`src/rtl/fir_pkg.sv`:
```
// rtl/fir_pkg.sv - shared FIR types and default sizes
package fir_pkg;

  localparam int FIR_TAPS_DEF   = 4;
  localparam int FIR_DATA_W_DEF = 16;

  typedef enum logic [1:0] {
    IDLE  = 2'd0,
    LOAD  = 2'd1,
    RUN   = 2'd2,
    FLUSH = 2'd3
  } fir_ctrl_state_t;

endpackage

```
`src/rtl/fir_stream_ctrl_rate_divider.sv`:
```
// rtl/fir_stream_ctrl_rate_divider.sv - programmable sample-period counter
module rate_divider #(
  parameter int DIV_W = 8
) (
  input  logic             clk_i,
  input  logic             rst_ni,
  input  logic             en_i,
  input  logic             clr_i,
  input  logic             load_i,
  input  logic [DIV_W-1:0] div_i,
  output logic             tick_o
);

  logic [DIV_W-1:0] div_q;
  logic [DIV_W-1:0] cnt_q;
  logic [DIV_W-1:0] cnt_d;

  // A period of div_q+1 cycles; div_q=0 ticks every cycle.
  assign tick_o = (cnt_q == div_q);
  assign cnt_d  = tick_o ? '0 : cnt_q + 1'b1;

  // Period is captured once per run and ignored afterwards.
  always_ff @(posedge clk_i or negedge rst_ni) begin
    if (!rst_ni) begin
      div_q <= '0;
    end else if (load_i) begin
      div_q <= div_i;
    end
  end

  // Phase counter: held at zero while cleared, frozen while disabled.
  always_ff @(posedge clk_i or negedge rst_ni) begin
    if (!rst_ni) begin
      cnt_q <= '0;
    end else if (clr_i) begin
      cnt_q <= '0;
    end else if (en_i) begin
      cnt_q <= cnt_d;
    end
  end

endmodule

```
`src/rtl/fir_stream_ctrl.sv`:
```
// rtl/fir_stream_ctrl.sv - FIR sequencer: coefficient load, paced sample run, zero flush
module fir_stream_ctrl
  import fir_pkg::*;
#(
  parameter  int TAPS   = FIR_TAPS_DEF,
  parameter  int DATA_W = FIR_DATA_W_DEF,
  parameter  int DIV_W  = 8,
  localparam int AW     = (TAPS > 1) ? $clog2(TAPS) : 1
) (
  input  logic              clk_i,
  input  logic              rst_ni,
  input  logic              en_i,
  input  logic              start_i,
  input  logic              stop_i,
  input  logic [DIV_W-1:0]  div_i,
  input  logic [DATA_W-1:0] coef_in_i,
  input  logic              coef_valid_i,
  output logic              coef_ready_o,
  input  logic [DATA_W-1:0] src_data_i,
  input  logic              src_valid_i,
  output logic              src_ready_o,
  output logic              fir_strobe_o,
  output logic [DATA_W-1:0] fir_data_o,
  output logic              fir_coef_we_o,
  output logic [AW-1:0]     fir_coef_addr_o,
  output logic [DATA_W-1:0] fir_coef_data_o,
  output logic              busy_o,
  output logic              done_o
);

  localparam logic [AW-1:0] LAST = AW'(TAPS - 1);

  fir_ctrl_state_t   state_q;
  logic [AW-1:0]     idx_q;
  logic [AW-1:0]     flush_q;
  logic              strobe_q;
  logic [DATA_W-1:0] data_q;
  logic              we_q;
  logic [AW-1:0]     caddr_q;
  logic [DATA_W-1:0] cdata_q;
  logic              busy_q;
  logic              done_q;
  logic              running;
  logic              div_tick;

  assign running = (state_q == RUN) || (state_q == FLUSH);

  rate_divider #(
    .DIV_W (DIV_W)
  ) u_div (
    .clk_i  (clk_i),
    .rst_ni (rst_ni),
    .en_i   (en_i && running),
    .clr_i  (!running),
    .load_i (en_i && (state_q == IDLE) && start_i),
    .div_i  (div_i),
    .tick_o (div_tick)
  );

  // Handshake readies are combinational so a transfer completes in the offered cycle.
  assign coef_ready_o = en_i && (state_q == LOAD);
  assign src_ready_o  = en_i && (state_q == RUN) && div_tick;

  // Strobes are masked while disabled so a held-over pulse never reaches the filter.
  assign fir_strobe_o    = strobe_q && en_i;
  assign fir_data_o      = data_q;
  assign fir_coef_we_o   = we_q && en_i;
  assign fir_coef_addr_o = caddr_q;
  assign fir_coef_data_o = cdata_q;
  assign busy_o          = busy_q;
  assign done_o          = done_q;

  // Sequencer FSM with index/flush counters and registered filter-side outputs.
  always_ff @(posedge clk_i or negedge rst_ni) begin
    if (!rst_ni) begin
      state_q  <= IDLE;
      idx_q    <= '0;
      flush_q  <= '0;
      strobe_q <= 1'b0;
      data_q   <= '0;
      we_q     <= 1'b0;
      caddr_q  <= '0;
      cdata_q  <= '0;
      busy_q   <= 1'b0;
      done_q   <= 1'b0;
    end else begin
      strobe_q <= 1'b0;
      we_q     <= 1'b0;
      done_q   <= 1'b0;
      if (en_i) begin
        unique case (state_q)
          IDLE: begin
            if (start_i) begin
              state_q <= LOAD;
              idx_q   <= '0;
              busy_q  <= 1'b1;
            end
          end
          LOAD: begin
            if (stop_i) begin
              state_q <= IDLE;
              busy_q  <= 1'b0;
            end else if (coef_valid_i) begin
              we_q    <= 1'b1;
              caddr_q <= idx_q;
              cdata_q <= coef_in_i;
              idx_q   <= idx_q + 1'b1;
              if (idx_q == LAST) begin
                state_q <= RUN;
              end
            end
          end
          RUN: begin
            if (div_tick && src_valid_i) begin
              strobe_q <= 1'b1;
              data_q   <= src_data_i;
            end
            if (stop_i) begin
              state_q <= FLUSH;
              flush_q <= '0;
            end
          end
          FLUSH: begin
            // The exit check sits one cycle after the last zero strobe so done follows it.
            if (flush_q == LAST) begin
              state_q <= IDLE;
              busy_q  <= 1'b0;
              done_q  <= 1'b1;
            end else if (div_tick) begin
              strobe_q <= 1'b1;
              data_q   <= '0;
              flush_q  <= flush_q + 1'b1;
            end
          end
        endcase
      end
    end
  end

endmodule

```
`config.mk`:
```
export PLATFORM = ihp-sg13g2
export DESIGN_NAME = fir_stream_ctrl
export DESIGN_NICKNAME = d
export VERILOG_FILES = /design/src/rtl/fir_pkg.sv /design/src/rtl/fir_stream_ctrl_rate_divider.sv /design/src/rtl/fir_stream_ctrl.sv
export SDC_FILE = /design/constraint.sdc
export NUM_CORES = 1
export LEC_CHECK = 0
export BUFFER_PORTS_ARGS = -buffer_cell sg13g2_buf_2
export CORE_ASPECT_RATIO = 1.2
export CORE_UTILIZATION = 47
export DETAILED_ROUTE_END_ITERATION = 10
export GPL_TIMING_DRIVEN = 0
export PLACE_DENSITY = 0.8
export SLEW_MARGIN = 20
export SYNTH_ARGS = -nofsm -noshare
export SYNTH_HDL_FRONTEND = slang
export SYNTH_SLANG_ARGS = --single-unit
```
`constraint.sdc`:
```
create_clock -name clk_i -period 1.6 [get_ports clk_i]
set_clock_uncertainty 0.2 [all_clocks]
set_input_delay 0.32 -clock clk_i [delete_from_list [all_inputs] [get_ports clk_i]]
set_output_delay 0.32 -clock clk_i [all_outputs]
set_load 0.01 [all_outputs]
```
=== Word-level counts from Yosys, hierarchy flattened ===
Index checks and enable logic that the tools add are counted.

* Add/subtract/negate cells: 3
* Equal/unequal tests: 18
* Mux-type cells: 38
* Bitwise operators: 1
* Reduce and logical (&&, ||, !) cells: 20

{| class="wikitable"
|+ Operators with widths
! operator !! count
|-
| 2-to-1 mux 16 bit || 3
|-
| case mux 16 bit (2 select lines) || 1
|-
| 2-to-1 mux 2 bit || 12
|-
| 2-to-1 mux 8 bit || 3
|-
| AND reduction 5 bit || 4
|-
| 2-to-1 mux 1 bit || 14
|-
| != test 2 bit, second input constant || 7
|-
| logical AND 1 bit || 9
|-
| adder 8 x 1 -> 8 bit, second input constant || 1
|-
| == test 2 bit, second input constant || 4
|-
| == test 8 bit || 1
|-
| case mux 2 bit (2 select lines) || 2
|-
| case mux 2 bit (4 select lines) || 1
|-
| != test 2 x 1 -> 1 bit, second input constant || 3
|-
| AND reduction 6 bit || 1
|-
| adder 2 x 1 -> 2 bit, second input constant || 2
|-
| AND reduction 4 bit || 1
|-
| nonzero test 2 bit || 2
|-
| != test 3 x 2 -> 1 bit, second input constant || 1
|-
| != test 3 bit, second input constant || 1
|-
| case mux 1 bit (3 select lines) || 1
|-
| nonzero test 3 bit || 1
|-
| == test 2 x 1 -> 1 bit, second input constant || 1
|-
| logical NOT 2 bit || 1
|-
| 3 further kinds || 3
|}

* Bits in registers: 60
* Input port bits: 47
* Output and inout bits: 40
* Logic and storage cells: 92

=== Logic depth before layout (Yosys ltp) ===
Gate-level depths: netlist of the first run.

* Depth after elaboration: 5
* Gate-level depth with buffers: 6
* Gate-level depth less buffers: 4

=== Modules after synthesis ===
Synthesis of the first run repeated with hierarchy kept, for this count alone.

* Cells, all modules: 223
* Area, all modules: 4,846.3 um2

{| class="wikitable"
|+ By module, submodules not included
! module !! instances !! cells each !! area an instance (um2) !! seq. area each (um2)
|-
| fir_stream_ctrl || 1 || 158 || 3,469.1 || 2,155.5
|-
| rate_divider || 1 || 65 || 1,377.1 || 783.8
|}

=== Least setup slack after synthesis of the first run ===
Ideal clock, no wire load.

* Kind: register to register
* Start point: reg u_div.cnt_q[0]
* End point: reg data_q[0], in the netlist fir_data_o[0]
* Library setup time: 122 ps
* Data arrival time: 1,258 ps
* Required time: 1,278 ps
* Path slack: 20 ps
* Stages on the path, launching flop included: 7
* Buffers on the path: 2
* Clock period less this slack: 1,580 ps
* Path through: dfrbpq_1 xnor2_1 nand4_1 buf_2 nor4_2 buf_8 mux2_1

* Cells in the longest elaborated chain, start to end: 4
* Elaborated cells on any way between the ends: 5
* Those cells by class: eq/ne: 3; reduce/logical: 2

{| class="wikitable"
|+ Ends and longest elaborated chain
! item !! line !! RTL
|-
| start, declared || fir_stream_ctrl_rate_divider.sv:15 || <nowiki>logic [DIV_W-1:0] cnt_q;</nowiki>
|-
| start signal, assigned || fir_stream_ctrl_rate_divider.sv:38 || <nowiki>cnt_q <= cnt_d;</nowiki>
|-
| == test 8 bit * || fir_stream_ctrl_rate_divider.sv:19 || <nowiki>assign tick_o = (cnt_q == div_q);</nowiki>
|-
| logical AND 1 bit || fir_stream_ctrl.sv:114 || <nowiki>if (div_tick && src_valid_i) begin</nowiki>
|-
| != test 2 x 1 -> 1 bit (no line) || - ||
|-
| AND reduction 5 bit (no line) * || - ||
|-
| end signal, assigned || fir_stream_ctrl.sv:116 || <nowiki>data_q <= src_data_i;</nowiki>
|-
| end, declared || fir_stream_ctrl.sv:37 || <nowiki>logic [DATA_W-1:0] data_q;</nowiki>
|}

Every way passes the cells marked *; elsewhere a longest branch is shown, timed or not.
A chain may end at the register's enable or synchronous reset.

=== Final worst setup path of the first run ===
* Start point: reg u_div.cnt_q[3]
* End point: out src_ready_o

* Cells in the longest elaborated chain, start to end: 2

{| class="wikitable"
|+ Ends and longest elaborated chain
! item !! line !! RTL
|-
| == test 8 bit || fir_stream_ctrl_rate_divider.sv:19 ||
|-
| logical AND 1 bit || fir_stream_ctrl.sv:62 || <nowiki>assign src_ready_o = en_i && (state_q == RUN) && div_tick;</nowiki>
|-
| end, declared || fir_stream_ctrl.sv:21 || <nowiki>output logic src_ready_o,</nowiki>
|}

Every way passes these cells.

==> run_results.csv, run 1 <==
group,metric,value,unit
status,outcome,"complete, but fails checks",
status,violations,"fanout limit, setup timing",
worst_setup_path,path_max_fanout,4,
detailed_routing,wl_per_cell,27.4,um
placement,dp_hpwl,8370,um
sta,fin_ws,-166,ps
synthesis,synth_area_leader_cell,"dfrbpq_1",
detailed_routing,postRouteAntennaNets,0,
floorplan,rows,29,
detailed_routing,first_pass_iters,4,
min_path,whs_endpoint,"fir_data_o[15]",
sta,hold_ws,47.4,ps
job,maxCapViolations,0,
final_layout,syn2layout_area_growth,40.1,%
synthesis,synth_compound_area_frac,0.0607,
global_routing,grt_pass1_vias,2596,
worst_setup_path,r2r_setup_slack,10,ps
synthesis,avgSynthCellArea,20.6,sq um
placement,dp_cells,355,
synthesis,muxShareOfSynthArea,0.162,
synthesis,synth_warnings,1,
synthesis,netlist_instances,249,
final_layout,n_fill_cell,465,
detailed_routing,drtIter0Drc,163,
detailed_routing,drc,0,
min_path,whs_path_depth,3,
worst_setup_path,path_class,"reg2out",
clocking,clock_latency,330,ps
clocking,cts_tree,"done",
power_and_ir_drop,p_sw,1.12,mW
power_and_ir_drop,p_int,4.01,mW
sta,max_freq,566,MHz
power_and_ir_drop,combinationalPowerShare,0.226,
power_and_ir_drop,p_leak,264,nW
global_routing,grt_use_total,0.0842,
min_path,holdCritPathClass,"in2reg",
floorplan,die_h,150,um
final_layout,drive_above_1_share,0.327,
sta,final_max_slew_viol_count,0,
final_layout,fin_cells,425,
worst_setup_path,r2r_end,"flush_q[0]",
clocking,root_buffer,"buf_4",
power_and_ir_drop,ir_drop,0.00847,V
detailed_routing,drt-total-wl,11600,um
floorplan,core,10400,sq um
synthesis,synthTopCellsByCount,"dfrbpq_1 (60), mux2_1 (46), and2_1 (22), nand2_1 (14), o21ai_1 (12)",
power_and_ir_drop,switching_share,0.219,
floorplan,die_area,19500,sq um
sta,rsz0062_at_grt,"true",
placement,port_buffers,86,
sta,setup_viol,1,
worst_setup_path,worstPathArrival,1250,ps
power_and_ir_drop,powerDensity,713,nW/um^2
final_layout,antenna_cells,0,
final_layout,final_area,7200,sq um
detailed_routing,wl_metal4,421,um
synthesis,synth_top_area_share,0.572,
global_routing,grt_start_max_net_pins,17,
worst_setup_path,required,1080,ps
floorplan,io_pins,87,
global_routing,antenna_found_initial,0,
synthesis,synth_most_common_cell,"dfrbpq_1",
synthesis,yosysSeqAreaShare,0.572,
worst_setup_path,r2r_start,"u_div.cnt_q[3]",
clocking,clock_path_buffers,2,
detailed_routing,vias_per_cell,5.94,
sta,worstMarginPinSlew,289,ps
detailed_routing,vias,2523,
sta,max-slew-margin-rel,0.885,
synthesis,ys_types,26,
synthesis,ys_ff_latch,60,
global_routing,grt.overflow.total,0,
placement,routabilityCongestion,0.509,
floorplan,start_util,0.493,
final_layout,final_util,0.691,
clocking,path_clk_slew,30,ps
worst_setup_path,start_kind,"flop",
floorplan,die_w,130,um
synthesis,synth_comb_area_leader,"multiplexers",
global_routing,grt_pass1_wl,17800,um
sta,min_period,1770,ps
synthesis,yosys-top-cells-area,"dfrbpq_1 (57%), mux2_1 (16%), and2_1 (3.9%), xnor2_1 (2.3%), o21ai_1 (2.1%)",
sta,fin_crit_sh,1.10,
detailed_routing,wl_metal2,6510,um
power_and_ir_drop,power_frac_seq,0.545,
sta,drv_fanout,1,
power_and_ir_drop,pwr-share-clk,0.230,
final_layout,fin_nets,470,
synthesis,synth_xor_area_frac,0.0226,
synthesis,synth_simple_gate_area_frac,0.153,
clocking,cts_sinks,60,
detailed_routing,dr_wl_metal3,4700,um
worst_setup_path,endpoint_kind,"output pin",
clocking,cts_made_buffers,17,
floorplan,n_tap_cell,0,
clocking,cts.htree.levels,4,
placement,place_area,6060,sq um
synthesis,synth_nets,296,
sta,hold_violations,0,
synthesis,syn-cell-area,5140,sq um
synthesis,synth_top_flop_cell,"dfrbpq_1",
worst_setup_path,ff2ff_path_depth,10,
min_path,min-delay-start,"src_data_i[15]",
-- routing by layer --
metal   vias up  GRT usage  share of wire
Metal1     1280          -              -
Metal3       87      0.120           0.40
Metal4        0          0          0.036
Metal2     1156      0.233           0.56
Metal5        -          0              0
-- cell usage in the layout (no fill, tap or decap) --
cell type,synthesis,layout
or3_1,1,1
a21o_1,3,3
inv_1,8,11
mux2_1,46,46
nand3b_1,2,2
and4_2,0,2
dlygate4sd3_1,0,24
nor3_1,2,2
buf_2,2,90
a22oi_1,5,5
nand3_1,7,7
buf_8,1,20
a221oi_1,2,2
nor2b_1,6,6
and2_1,22,22
xnor2_1,8,8
inv_2,0,1
dfrbpq_1,60,46
nand2_1,14,14
nor2_2,0,2
buf_4,0,7
nand4_1,4,4
o21ai_1,12,12
nand2b_1,7,6
nor4_1,2,1
nand2b_2,0,1
a21oi_1,9,9
or4_1,4,4
dfrbpq_2,0,14
nor4_2,1,2
nor2_1,10,8
buf_1,9,43
-- layout make-up --
type	instances	area, sq um	share of cell area
Buffer	10	105	0.0146
Timing Repair Buffer	157	1600	0.222
Clock inverter	4	21.8	0.00302
Inverter	8	45.4	0.00630
Sequential cell	60	2960	0.412
Multi-Input combinational cell	169	2080	0.288
Clock buffer	17	392	0.0544
-- what timing repair did --
item / in CTS / in global routing
hold buffers: 24 / 0
endpoints found under the setup margin: 34 / 36
gates cloned: 0 / 0
setup buffers: 23 / 8
pin swaps: 9 / 9
resized for setup: 30 / 15
endpoints found under the hold margin: 24 / 0
-- how the worst max path moves through the flow --
stage / cells after the start / startpoint / end / slack, ps
2_1_floorplan: 6 / u_div.cnt_q[0] / fir_data_o[0] / 20
3_3_place_gp: 6 / u_div.cnt_q[0] / fir_data_o[7] / -180
3_5_place_dp: 7 / u_div.cnt_q[0] / fir_data_o[3] / -490
4_1_cts: 5 / u_div.div_q[7] / src_ready_o / -110
5_1_grt: 6 / u_div.cnt_q[3] / src_ready_o / -260
6_report: 6 / u_div.cnt_q[3] / src_ready_o / -170
-- worst max-delay path, cell delays in order (launching register included) --
cell and delay, ps:
dfrbpq_2 200, xnor2_1 100, and4_2 210, nand4_1 150, buf_1 110, nor2_2 50
buf_2 90
-- cell families (layout without fill, tap and decap cells) --
kind of cell,Yosys count,in the layout
buffers and inverters,20,196
AOI/OAI and AO/OA,31,31
xor gates and xnor gates,8,8
DFF,60,60
and+or+nand+nor,84,84
muxes,46,46
-- per-stage QoR --
step	total power, mW	setup WS [ps]	setup TNS [ps]
final	5.13	-166	-166
after global routing	5.36	-258	-1350
after CTS	5.13	-111	-190
after detailed placement	3.81	-488	-6860
after global placement	3.72	-184	-2230
after floorplan	3.34	20.2	0
-- power by group through the flow --
stage / logic, mW / clock network (mW) / registers [mW]
floorplan: 0.542 / 0 / 2.80
global placement: 0.955 / 0 / 2.77
detailed placement: 1.01 / 0 / 2.80
CTS: 1.14 / 1.20 / 2.79
global route: 1.26 / 1.27 / 2.83
finish: 1.16 / 1.18 / 2.79
-- flip-flops by register name, indices dropped and copies added (netlist names), 2 cells and up --
register,cells
fir_data_o,16
state_q,2
fir_coef_data_o,16
idx_q,2
fir_coef_addr_o,2
u_div.cnt_q,8
u_div.div_q,8
flush_q,2
(Power assumes the default switching activity.)
==> inputs of run 2 (changes only) <==
--- a/config.mk
+++ b/config.mk
@@ -6,8 +6,11 @@
 export NUM_CORES = 1
 export LEC_CHECK = 0
 export BUFFER_PORTS_ARGS = -buffer_cell sg13g2_buf_2
+export CELL_PAD_IN_SITES_DETAIL_PLACEMENT = 1
+export CELL_PAD_IN_SITES_GLOBAL_PLACEMENT = 2
 export CORE_ASPECT_RATIO = 1.2
-export CORE_UTILIZATION = 47
+export CORE_UTILIZATION = 32
+export CTS_BUF_LIST = sg13g2_buf_16
 export DETAILED_ROUTE_END_ITERATION = 10
 export GPL_TIMING_DRIVEN = 0
 export PLACE_DENSITY = 0.8
==> run_results.csv, run 2 (synthesis results as in run 1) <==
group,metric,value,unit
sta,fin_crit_sh,1.03,
worst_setup_path,path_buf_inv,2,
power_and_ir_drop,power_frac_seq,0.465,
clocking,cts_made_buffers,17,
min_path,min-delay-start,"coef_in_i[15]",
final_layout,syn2layout_area_growth,38.7,%
placement,dpl_worst_slack,-543,ps
clocking,clock_latency,210,ps
min_path,whs_endpoint,"fir_coef_data_o[15]",
floorplan,die_h,174,um
floorplan,n_tap_cell,0,
global_routing,grt_start_max_net_pins,17,
clocking,cts_tree,"done",
job,maxCapViolations,0,
worst_setup_path,start_kind,"flop",
sta,final_max_slew_viol_count,0,
status,outcome,"complete, but fails checks",
worst_setup_path,path_max_fanout,5,
detailed_routing,vias_per_cell,5.79,
status,violations,"fanout limit, setup timing",
clocking,path_clk_slew,20,ps
clocking,cts_sinks,60,
power_and_ir_drop,ir_drop,0.00619,V
worst_setup_path,worstPathArrival,1130,ps
sta,max-slew-margin-rel,0.886,
worst_setup_path,endpoint_kind,"output pin",
min_path,holdCritPathClass,"in2reg",
floorplan,die_w,151,um
worst_setup_path,r2r_end,"flush_q[0]",
detailed_routing,dr_wl_metal3,5440,um
final_layout,fin_nets,441,
sta,hold_violations,0,
global_routing,grt_pass1_vias,2627,
sta,fin_ws,-46.1,ps
detailed_routing,wl_metal2,6190,um
final_layout,final_util,0.455,
sta,worstMarginPinSlew,286,ps
min_path,whs_path_depth,2,
floorplan,io_pins,87,
global_routing,grt_use_total,0.0622,
worst_setup_path,crit_slowest_cell,"and4_2",
sta,min_period,1650,ps
worst_setup_path,crit_family,"simple AND/OR/NAND/NOR gates",
worst_setup_path,ff2ff_path_depth,10,
power_and_ir_drop,pwr-share-clk,0.351,
detailed_routing,wl_metal4,118,um
global_routing,antenna_found_initial,0,
worst_setup_path,crit_chain,"xnor2_1 > and4_2 > nand4_1 > buf_1 > nor2_2 > buf_2",
detailed_routing,drtIter0Drc,92,
sta,rsz0062_at_grt,"true",
global_routing,grt.overflow.total,0,
clocking,clock_path_buffers,2,
power_and_ir_drop,p_sw,1.23,mW
placement,routabilityCongestion,0.472,
placement,dp_hpwl,8830,um
detailed_routing,vias,2293,
worst_setup_path,r2r_setup_slack,40,ps
final_layout,final_common_cell,"buf_2",
final_layout,final_area,7130,sq um
power_and_ir_drop,p_leak,552,nW
power_and_ir_drop,powerDensity,837,nW/um^2
power_and_ir_drop,switching_share,0.206,
floorplan,die_area,26200,sq um
final_layout,final_cell_mix,"buf_2 (94), dfrbpq_1 (49), mux2_1 (46)",
worst_setup_path,path_class,"reg2out",
detailed_routing,first_pass_iters,4,
final_layout,antenna_cells,0,
floorplan,core,15700,sq um
worst_setup_path,r2r_start,"u_div.cnt_q[6]",
floorplan,rows,36,
detailed_routing,postRouteAntennaNets,0,
sta,max_freq,608,MHz
power_and_ir_drop,combinationalPowerShare,0.184,
sta,setup_viol,1,
placement,port_buffers,86,
power_and_ir_drop,p_int,4.74,mW
worst_setup_path,required,1080,ps
clocking,cts.htree.levels,4,
sta,fin_tns_setup,-46.1,ps
final_layout,drive_above_1_share,0.346,
worst_setup_path,cpPeakStageDelay,210,ps
detailed_routing,drt-total-wl,11800,um
floorplan,start_util,0.328,
clocking,root_buffer,"buf_16",
global_routing,grt_pass1_wl,18000,um
sta,drv_fanout,1,
detailed_routing,wl_per_cell,29.7,um
detailed_routing,drc,0,
placement,place_area,6060,sq um
## run 2: cell count changes in the layout (fill, tap and decap cells not counted), sizes merged
cell         before  now
buf             160  155
dlygate4sd3      24    0
## run 2: worst max path at each step
stage,startpoint,to,slack (ps),depth (start not counted)
after floorplan,u_div.cnt_q[0],fir_data_o[0],20,6
after global placement,u_div.cnt_q[0],fir_data_o[0],-230,6
after detailed placement,u_div.cnt_q[0],fir_data_o[7],-540,7
after CTS,u_div.cnt_q[1],src_ready_o,-1,5
after global routing,u_div.cnt_q[2],src_ready_o,-120,6
final,u_div.cnt_q[6],src_ready_o,-50,6
## run 2: what timing repair did
action | CTS | global route
gates resized for setup | 28 | 10
pin swaps | 9 | 8
endpoints found under the setup margin | 34 | 32
setup buffers | 18 | 4
hold buffers | 0 | 0
## run 2: area by class of cell
cell class | count | area [sq um]
clock inverter | 4 | 21.8
sequential | 60 | 2960
buffer | 11 | 116
fill | 1047 | 8550
clock buffer | 17 | 771
inverter | 8 | 45.4
timing repair buffer | 127 | 1140
multi-input combinational | 169 | 2070
## run 2: routing by layer
metal | share of wire | vias to the layer above | GRT usage
Metal5 | 0 | - | 0
Metal4 | 0.010 | 0 | 0
Metal3 | 0.46 | 18 | 0.103
Metal2 | 0.53 | 1054 | 0.150
Metal1 | - | 1221 | -
## run 2: metrics by stage
step	power, mW	hold WS [ps]	cells
4_1_cts	6.01	75.6	393
5_1_grt	6.22	49.9	396
6_report	5.97	92.0	396
3_3_place_gp	3.76	100	335
2_1_floorplan	3.34	95.4	249
3_5_place_dp	3.81	105	355
## run 2: power by group through the flow
stage	clock, mW	sequential (mW)	combinational [mW]
2_1_floorplan	0	2.80	0.542
3_3_place_gp	0	2.77	0.986
3_5_place_dp	0	2.78	1.03
4_1_cts	2.13	2.78	1.10
5_1_grt	2.20	2.81	1.21
6_report	2.10	2.77	1.10
